--- config.mk ---
export PLATFORM = asap7
export DESIGN_NAME = bf1
export DESIGN_NICKNAME = d
export VERILOG_FILES = /design/src/rtl/bf1.sv
export SDC_FILE = /design/constraint.sdc
export NUM_CORES = 1
export LEC_CHECK = 0
export ABC_AREA = 0
export BUFFER_PORTS_ARGS = -buffer_cell BUFx4_ASAP7_75t_R
export CORE_UTILIZATION = 49
export CORNER = BC
export DETAILED_ROUTE_END_ITERATION = 7
export GPL_ROUTABILITY_DRIVEN = 1
export PLACE_DENSITY = 0.77
export SLEW_MARGIN = 5
export SYNTH_ARGS = -nofsm -noshare
export SYNTH_HDL_FRONTEND = slang
export SYNTH_SLANG_ARGS = --single-unit
--- constraint.sdc ---
# times in ps, capacitances in fF
create_clock -name clk -period 355 [get_ports clk]
set_input_delay 35.5 -clock clk [delete_from_list [all_inputs] [get_ports clk]]
set_output_delay 35.5 -clock clk [all_outputs]
set_load 0.5 [all_outputs]
--- src/rtl/bf1.sv ---
// First-stage radix-2 butterfly: registered, saturating sum and difference of
// one signed Q4.12 input pair per clock.
module bf1 #(
    parameter int DATA_W = 16,
    parameter int FRAC_W = 12
) (
    input  logic              clk,
    input  logic              reset_n,
    input  logic [DATA_W-1:0] x_0_re,
    input  logic [DATA_W-1:0] x_1_re,
    output logic [DATA_W-1:0] g_0_re,
    output logic [DATA_W-1:0] g_1_re
);

    localparam logic [DATA_W-1:0] SAT_MAX = {1'b0, {(DATA_W-1){1'b1}}};
    localparam logic [DATA_W-1:0] SAT_MIN = {1'b1, {(DATA_W-1){1'b0}}};

    // FRAC_W only documents the format; reject nonsensical values at elaboration.
    if (FRAC_W < 0 || FRAC_W >= DATA_W) begin : g_bad_frac_w
        $error("bf1: FRAC_W must lie in [0, DATA_W)");
    end

    logic [DATA_W:0]   sum_ext;
    logic [DATA_W:0]   diff_ext;
    logic [DATA_W-1:0] sum_sat;
    logic [DATA_W-1:0] diff_sat;

    function automatic logic [DATA_W-1:0] saturate(input logic [DATA_W:0] v);
        if (v[DATA_W] != v[DATA_W-1])
            return v[DATA_W] ? SAT_MIN : SAT_MAX;
        else
            return v[DATA_W-1:0];
    endfunction

    // One guard bit makes the full-precision add/subtract exact.
    always_comb begin
        sum_ext  = {x_0_re[DATA_W-1], x_0_re} + {x_1_re[DATA_W-1], x_1_re};
        diff_ext = {x_0_re[DATA_W-1], x_0_re} - {x_1_re[DATA_W-1], x_1_re};
        sum_sat  = saturate(sum_ext);
        diff_sat = saturate(diff_ext);
    end

    always_ff @(posedge clk or negedge reset_n) begin
        if (!reset_n) begin
            g_0_re <= '0;
            g_1_re <= '0;
        end else begin
            g_0_re <= sum_sat;
            g_1_re <= diff_sat;
        end
    end

endmodule

Word-level counts from Yosys, hierarchy flattened:

Cells that the tools add are included.

* bits of input ports: 34
* register bits: 32
* logic and storage cells: 10

* add/sub/neg operators: 2
* equal/unequal tests: 2
* mux-type cells: 4

Operator list (count)
* two-way mux 16 bit: 4
* adder 16 x 16 -> 17 bit: 1
* subtractor 16 x 16 -> 17 bit: 1
* inequality test 1 bit: 2

Logic depth before layout (Yosys ltp):

Gate-level depths: netlist of run 1.

* depth after elaboration: 3
* depth in mapped cells: 13
* mapped depth without buffers: 11

Worst setup path after synthesis of run 1:

OpenSTA, ideal clock, no wires.

* path kind: input -> register
* start: input x_0_re[6]
* end: register g_0_re[14]
* library setup time: 14.7 ps
* arrival: 344.3 ps
* stages on the path: 13
* path slack: -4.0 ps
* cell sequence: BUFx6f XOR2x2 AND2x2 AO21x1 OA211x2 AO32x1 AO32x1 MAJx2 MAJx2 FAx1 BUFx2 INVx1 MAJx2

* longest elaborated chain between the ends: 3
* elaborated cells on any way between the ends: 4
* classes of those cells: 1 x add/sub; 1 x eq/ne; 2 x mux

RTL lines
* from (decl): line 9 `input logic [DATA_W-1:0] x_0_re,`
* adder 16 x 16 -> 17 bit *: line 37 `sum_ext = {x_0_re[DATA_W-1], x_0_re} + {x_1_re[DATA_W-1], x_1_re};`
* two-way mux 16 bit / inequality test 1 bit (equally long branches): line 30, 29
* two-way mux 16 bit *: line 29 `if (v[DATA_W] != v[DATA_W-1])`
* net sum_sat[14]: line 25 `logic [DATA_W-1:0] sum_sat;`
* to (signal assigned): line 48 `g_0_re <= sum_sat;`
* to (decl): line 11 `output logic [DATA_W-1:0] g_0_re,`

Mark *: on every way through the listed nets, which the timed path passes. The rest lies on a longest branch.

Worst setup path in the final report of run 1:

* start: input x_0_re[6]
* end: register g_0_re[5]

Same word-level chain as after synthesis.

==> out/qor.yml, run 1 <==
drive_gt1_share_pct: 48.9
cts_tree: "built"
drtAntennaViolNets: 0
gp_congestion: 0.545
rsz0062_at_grt: "no"
post-cts-setup-buffers: 0
final_nets: 442
synth-main-ff-cell: "DFFASRHQNx1"
synth-seq-cells: 32
die_h_um: 11.0
synth_top_area_share_pct: 30.5
hold_violations: 0
period_needed_ps: 324
cp.arrival_ps: 346
synthCells: 306
via_per_inst: 5.66
drt_first_iter_violations: 54
cts_made_buffers: 5
syn_area_um2: 39.7
criticalPathCategory: "input port to register"
synth_top_cell_by_area: "DFFASRHQNx1"
rows: 33
maxSlewHeadroom_pct: 76.8
ys_types: 35
drt_pre_antenna_iters: 3
slew_viol_final: 0
routed_wl_um: 655
ios: 66
final.period_utilization_pct: 91.3
cts_root_buffer: "BUFx2"
critPathLaunchType: "input port"
wl_per_cell_um: 1.39
yosysSeqAreaShare_pct: 30.5
setup_tns_ps: 0
crit_required_ps: 377
power_density_mw_per_mm2: 11300
p_leak_uw: 0.0299
post_cts_resized: 0
synthTopCellsByCount: "74 x INVx1, 38 x MAJx2, 32 x DFFASRHQNx1, 20 x XNOR2x2"
die_w_um: 11.0
vdd_drop_max_mv: 2.98
async_flop_share_pct: 100
grt_start_max_net_pins: 33
vias: 2664
port_buffers: 65
cts_buffer_depth: 2
grt_usage_pct: 6.86
htreeDepth: 2
grt_pass1_wl_um: 1110
worstHoldPathType: "input port to async pin"
cap_violations: 0
n_antenna_cell: 0
hpwl_um: 592
yosys_warnings: 1
clk_pin_slew_ps: 20
setup_violations: 0
syn_to_final_growth_pct: 25.0
die-area_um2: 121
grt_remaining_overflow: 0
ctsHoldBuffers: 0
start_util_pct: 49.7
crit_path_end_kind: "register"
path_max_fanout: 12
worst_slew_pin_slew_ps: 74.1
finalNonFillerCells: 471
drc_errors: 0
clkSinkCount: 32
fmax_mhz: 3080
core_um2: 79.9
synth_area_leaders: "DFFASRHQNx1 31%, MAJx2 13%, INVx1 8.1%, XNOR2x2 8.1%, XOR2x2 7.3%"
grt_pass1_vias: 2647
dp_cells: 463
synth.avg_cell_area_um2: 0.130
synth.most_common_cell: "INVx1"
status: "completed"
worst max-delay path, stage by stage:
cell and delay [ps]:
BUFx4 20, XOR2x2 28, AND2x2 19, AO21x1 18, OA211x2 25, AO32x1 27, AO32x1 29, MAJx2 23
MAJx2 22, FAx1 30, BUFx3 25, NAND2x1 22, OA21x2 19
how the worst max path moves through the flow:
stage	start	to	slack (ps)	cells after the start
2_1_floorplan	x_0_re[6]	g_0_re[10]$_DFF_PN0_	0.7	13
3_3_place_gp	x_0_re[6]	g_0_re[2]$_DFF_PN0_	3	13
3_5_place_dp	x_0_re[6]	g_0_re[5]$_DFF_PN0_	-3	13
4_1_cts	x_0_re[6]	g_0_re[5]$_DFF_PN0_	34	13
5_1_grt	x_0_re[6]	g_0_re[5]$_DFF_PN0_	27	13
6_report	x_0_re[6]	g_0_re[5]$_DFF_PN0_	31	13
cell usage in the layout, fill, tap and decap left out, types with 18 or more instances in the layout:
cell / instances
AO21x1: 18
BUFx4: 65
DFFASRHQNx1: 32
INVx1: 73
MAJx2: 38
TIEHIx1: 32
XNOR2x2: 20
XOR2x2: 18
metal layers:
layer	vias up	wire length, um	track usage, %
M4	33	45	1.19
M2	1382	249	15.1
M1	1117	-	-
M6	0	0	0
M3	132	332	14.6
M5	0	28	2.47
M7	-	0	0
area by class of cell:
cell class,instances,area (um2)
Clock buffer,8,0.685
Fill cell,450,30.2
Inverter,74,3.25
Multi-Input combinational cell,187,22.9
Sequential cell,32,12.1
Tap cell,66,1.92
Tie cell,32,1.40
Timing Repair Buffer,72,7.30
through the flow:
stage / setup WS, ps / power (uW) / instance area, um2 / utilization [%] / hold slack, ps
floorplan: 0.740 / 386 / 41.1 / - / 18.6
global placement: 3.18 / 485 / 48.9 / 61.3 / 46.0
detailed placement: -2.72 / 487 / 48.9 / 61.3 / 45.9
CTS: 33.9 / 565 / 49.6 / 62.1 / 6.99
global route: 27.0 / 581 / 49.6 / 62.1 / 2.87
finish: 30.8 / 561 / 49.6 / 62.1 / 5.79
cells by family (layout without fill, tap and decap cells):
logic type               after synthesis  after routing  share of synthesized area, %
buffers and inverters                 86            154                          11.6
AO/OA/AOI/OAI                         53             53                          15.0
AND/OR/NAND/NOR                       52             52                          11.9
adder cells (fa/ha/maj)               42             42                          14.6
XOR/XNOR                              40             40                          16.2
flip-flops                            32             32                          30.5
other                                  1             32                         0.110
flip-flops by register name (all words and copies together) (netlist names):
signal and count:
g_1_re 16, g_0_re 16
where the power goes:
part           internal (uW)  switching (uW)
Combinational            181             119
Sequential               170            11.0
Clock                   38.6            40.8
No activity file was read; power rests on OpenSTA's default activity.
==> run 2, diff against run 1 <==
--- a/config.mk
+++ b/config.mk
@@ -11,7 +11,7 @@
 export CORNER = BC
 export DETAILED_ROUTE_END_ITERATION = 7
 export GPL_ROUTABILITY_DRIVEN = 1
-export PLACE_DENSITY = 0.77
+export PLACE_DENSITY_LB_ADDON = 0.15
 export SLEW_MARGIN = 5
 export SYNTH_ARGS = -nofsm -noshare
 export SYNTH_HDL_FRONTEND = slang
==> run 2 against run 1 <==
  * Cell count grew 4.7%
  * Die area stayed put
  * Largest cell class unchanged
  * Clock-buffer cell count shrank 1
  * Flip-flop and latch count unchanged
  * Hold slack got worse by 0.12 ps
  * Sequential share of layout area shrank 0.99 points
  * Clock power is 10% higher
  * Global-route usage grew 0.33 points
  * Sequential power barely moved
  * Via count up 5.3%
  * Highest routed layer unchanged
  * Fmax down 0.88%
  * Combinational power is 4% higher
==> out/qor.yml, run 2 (synthesis results as in run 1) <==
status: "completed"
maxSlewHeadroom_pct: 77.0
top_regs: "g_0_re: 16 flops, g_1_re: 16 flops"
wl_per_cell_um: 1.38
ctsHoldBuffers: 0
fin_util_pct: 64.8
critPathLaunchType: "input port"
p_leak_uw: 0.0316
n_antenna_cell: 0
seq_power_share_pct: 31.2
cts_tree: "built"
grt_pass1_vias: 2743
cpMaxStageDelayCell: "FAx1"
power_density_mw_per_mm2: 11200
ios: 66
criticalPathCategory: "input port to register"
grt_usage_pct: 7.19
cts_root_buffer: "BUFx2"
wl_m2_um: 254
path_max_fanout: 12
htreeDepth: 2
power.share.clock_pct: 15.1
grt_start_max_net_pins: 33
fillers: 465
die_h_um: 11.0
cp.arrival_ps: 350
crit_required_ps: 378
crit_path_end_kind: "register"
cap_violations: 0
slew_viol_final: 0
path_cells: "BUFx4, OA211x2, OA22x2, AND4x2, OA211x2, AO32x1, AO32x1, MAJx2, MAJx2, FAx1, BUFx6f, NOR2x1, OA21x2"
drtAntennaViolNets: 0
hpwl_um: 603
gp_congestion: 0.563
placed_area_um2: 51.0
fmax_mhz: 3060
m4_length_um: 46
final_cell_mix: "73 x INVx1, 65 x BUFx4, 38 x MAJx2"
drc_errors: 0
worstHoldPathType: "input port to async pin"
via_per_inst: 5.69
period_needed_ps: 327
cts_buffer_depth: 2
syn_to_final_growth_pct: 30.2
post-cts-setup-buffers: 0
power_uw: 580
rsz0062_at_grt: "no"
port_buffers: 65
slowest_delay_ps: 52
routed_wl_um: 682
final_area_um2: 51.7
setup_violations: 0
post_cts_resized: 0
swShare_pct: 30.4
die-area_um2: 121
clk_pin_slew_ps: 22
clkSinkCount: 32
cts_made_buffers: 5
p_comb_share_pct: 53.7
rows: 33
final.period_utilization_pct: 92.1
drive_gt1_share_pct: 51.5
drt_pre_antenna_iters: 3
die_w_um: 11.0
routed-wl-m3_um: 342
p_sw_uw: 176
final_nets: 464
start_util_pct: 49.7
drt_first_iter_violations: 68
grt_pass1_wl_um: 1150
core_um2: 79.9
hold_violations: 0
vdd_drop_max_mv: 2.97
vias: 2805
grt_remaining_overflow: 0
power.internal_uw: 403
mostFrequentLayoutCell: "INVx1"
worst_slew_pin_slew_ps: 73.5
run 2: cell count changes in the layout (fill, tap and decap cells not counted), sizes merged:
| cell | before | now |
|---|---|---|
| BUF | 80 | 101 |
| INV | 74 | 75 |
run 2: worst max-delay path, delay by kind of cell:
family | cells | cell delay (ps)
adders and majority gates | 3 | 95
AOI/OAI and AO/OA | 6 | 145
and+or+nand+nor | 2 | 32
buffers and inverters | 2 | 40
run 2: final cells by class:
type	instances	area, um2	area share, %
tap	66	1.92	3.72
multi-input combinational	187	22.9	44.3
sequential	32	12.1	23.4
inverter	74	3.25	6.29
clock inverter	1	0.0729	0.141
timing repair buffer	94	9.35	18.1
tie	32	1.40	2.71
clock buffer	7	0.671	1.30
run 2: power groups by stage:
| stage | Clock (uW) | Sequential, uW | Combinational, uW |
|---|---|---|---|
| finish | 87.6 | 181 | 311 |
| global route | 93.0 | 182 | 325 |
| CTS | 89.4 | 181 | 314 |
| detailed placement | 0 | 185 | 313 |
| global placement | 0 | 185 | 312 |
| floorplan | 0 | 183 | 203 |
run 2: final timing paths:
check | startpoint | end | slack [ps] | cells after the start
max in group asynchronous | reset_n | g_0_re[14]$_DFF_PN0_ | 331 | 1
setup / recovery | x_0_re[0] | g_0_re[2]$_DFF_PN0_ | 28 | 13
hold / removal | reset_n | g_0_re[8]$_DFF_PN0_ | 6 | 1
min in group clk | x_1_re[13] | g_0_re[13]$_DFF_PN0_ | 44 | 4
run 2: stage by stage:
| step | TNS (ps) | hold slack [ps] | setup WS, ps | std cells |
|---|---|---|---|---|
| 3_3_place_gp | -5.96 | 47.0 | -2.98 | 485 |
| 4_1_cts | 0 | 6.67 | 29.4 | 493 |
| 5_1_grt | 0 | 4.68 | 22.5 | 493 |
| 2_1_floorplan | 0 | 18.6 | 0.740 | 337 |
| 6_report | 0 | 5.68 | 27.9 | 493 |
| 3_5_place_dp | -28.0 | 47.2 | -8.09 | 485 |
run 2: metal layers:
layer / vias to the layer above / global-route usage, % / share of wire, %
M1: 1162 / - / -
M2: 1480 / 14.9 / 37
M3: 123 / 15.1 / 50
M4: 40 / 1.95 / 6.7
M5: 0 / 3.06 / 5.6
M6: 0 / 0 / 0
M7: - / 0 / 0
==> run 3, diff against run 2 <==
--- a/config.mk
+++ b/config.mk
@@ -6,10 +6,11 @@
 export NUM_CORES = 1
 export LEC_CHECK = 0
 export ABC_AREA = 0
-export BUFFER_PORTS_ARGS = -buffer_cell BUFx4_ASAP7_75t_R
-export CORE_UTILIZATION = 49
+export CORE_ASPECT_RATIO = 1.25
+export CORE_UTILIZATION = 58
 export CORNER = BC
 export DETAILED_ROUTE_END_ITERATION = 7
+export DONT_BUFFER_PORTS = 1
 export GPL_ROUTABILITY_DRIVEN = 1
 export PLACE_DENSITY_LB_ADDON = 0.15
 export SLEW_MARGIN = 5
==> run 3 against run 2 <==
  * Via count is 12% lower
  * Critical endpoint is now g_0_re[5]$_DFF_PN0_
  * First-iteration DRC count shrank 84%
  * Non-clock buffer count decreased by 82
  * Cell area down 16%
  * Worst setup slack improved by 2.2 ps
  * Cell count down 17%
  * Clock power fell by 0.8%
  * Wire length is 4.0% lower
  * Die area is 13% lower
  * Flip-flop and latch count unchanged
==> out/qor.yml, run 3 (synthesis results as in run 1) <==
drt_first_iter_violations: 11
finalNonFillerCells: 411
p_leak_uw: 0.0254
p_sw_uw: 154
criticalPathCategory: "input port to register"
drc_errors: 0
port_buffers: 0
cpMaxStageDelayCell: "FAx1"
timing.hold.ws_ps: 8.28
final_nets: 382
grt_remaining_overflow: 0
cap_violations: 0
clkSinkCount: 32
cts_root_buffer: "BUFx2"
gp_congestion: 0.533
post_cts_resized: 0
dp_cells: 402
p_comb_share_pct: 45.2
rows: 33
top_regs: "g_0_re: 16 flops, g_1_re: 16 flops"
wl_per_cell_um: 1.59
path_cells: "OA211x2, OA22x2, AND4x2, OA211x2, AO32x1, AO32x1, MAJx2, MAJx2, FAx1, BUFx6f, NOR2x1, OA21x2"
path_max_fanout: 10
post-cts-setup-buffers: 0
cp_top_family: "compound AO/OA/AOI/OAI gates"
power.internal_uw: 335
final_cell_mix: "73 x INVx1, 38 x MAJx2, 32 x DFFASRHQNx1, 32 x TIEHIx1, 20 x XNOR2x2"
grt_pass1_wl_um: 1070
crit_required_ps: 378
vias: 2461
routed_wl_um: 655
final.period_utilization_pct: 91.5
worstHoldPathType: "input port to async pin"
fmax_mhz: 3080
cp.arrival_ps: 348
vdd_drop_max_mv: 2.43
grt_usage_pct: 7.96
path_buf_inv: 1
hold_violations: 0
die_h_um: 11.3
cts_buffer_depth: 2
power_density_mw_per_mm2: 11200
syn_to_final_growth_pct: 9.47
period_needed_ps: 325
grt_pass1_vias: 2414
slew_viol_final: 0
htreeDepth: 2
drive_gt1_share_pct: 40.0
cts_made_buffers: 5
drtAntennaViolNets: 0
mostFrequentLayoutCell: "INVx1"
swShare_pct: 31.5
slowest_delay_ps: 63
core_um2: 65.4
critPathLaunchType: "input port"
die_w_um: 9.40
n_antenna_cell: 0
clk_pin_slew_ps: 21
die-area_um2: 106
rsz0062_at_grt: "no"
cp.depth: 12
grt_start_max_net_pins: 33
via_per_inst: 5.99
maxSlewHeadroom_pct: 67.7
hpwl_um: 581
start_util_pct: 60.7
ios: 66
fin_util_pct: 66.4
seq_power_share_pct: 37.0
status: "completed"
power.share.clock_pct: 17.8
crit_path_end_kind: "register"
cts_tree: "built"
drt_pre_antenna_iters: 3
worst_slew_pin_slew_ps: 103
setup_violations: 0
-- run 3: final cells by class --
cell class,instances,area [um2]
fillers,358,22.0
multi-input cells,187,22.9
inverters,74,3.25
tie cells,32,1.40
flip-flops and latches,32,12.1
clock buffers,7,0.671
well taps,66,1.92
clock inverters,1,0.0729
repair buffers,12,1.09
-- run 3: path summary, 6_finish.rpt --
path / startpoint / to / slack (ps)
setup / recovery: x_0_re[0] / g_0_re[5]$_DFF_PN0_ / 30
hold / removal: reset_n / g_1_re[4]$_DFF_PN0_ / 8
max in group asynchronous: reset_n / g_1_re[13]$_DFF_PN0_ / 321
min in group clk: x_1_re[0] / g_0_re[0]$_DFF_PN0_ / 17
-- run 3: metal layers --
| metal | GRT usage [%] | routed length (um) |
|---|---|---|
| M2 | 14.8 | 216 |
| M3 | 17.2 | 334 |
| M4 | 3.03 | 63 |
| M5 | 3.78 | 42 |
| M6 | 0 | 0 |
| M7 | 0 | 0 |
-- run 3: through the flow --
step | power [uW] | setup TNS, ps | cell area [um2] | setup WS [ps]
after floorplan | 386 | 0 | 41.1 | 0.740
after global placement | 404 | 0 | 42.7 | 2.10
after detailed placement | 405 | -8.75 | 42.7 | -3.82
after CTS | 492 | 0 | 43.5 | 33.1
after global routing | 506 | 0 | 43.5 | 23.9
final | 489 | 0 | 43.5 | 30.2
-- run 3: power groups by stage --
stage               sequential, uW  combinational, uW  clock [uW]
floorplan                      183                203           0
global placement               185                219           0
detailed placement             185                220           0
CTS                            181                223        87.7
global route                   183                232        91.4
finish                         181                221        86.9
-- run 3: timing repair --
item                                    CTS  global route
endpoints found under the setup margin    0             0
endpoints found under the hold margin    32             0
hold buffers                              1             0
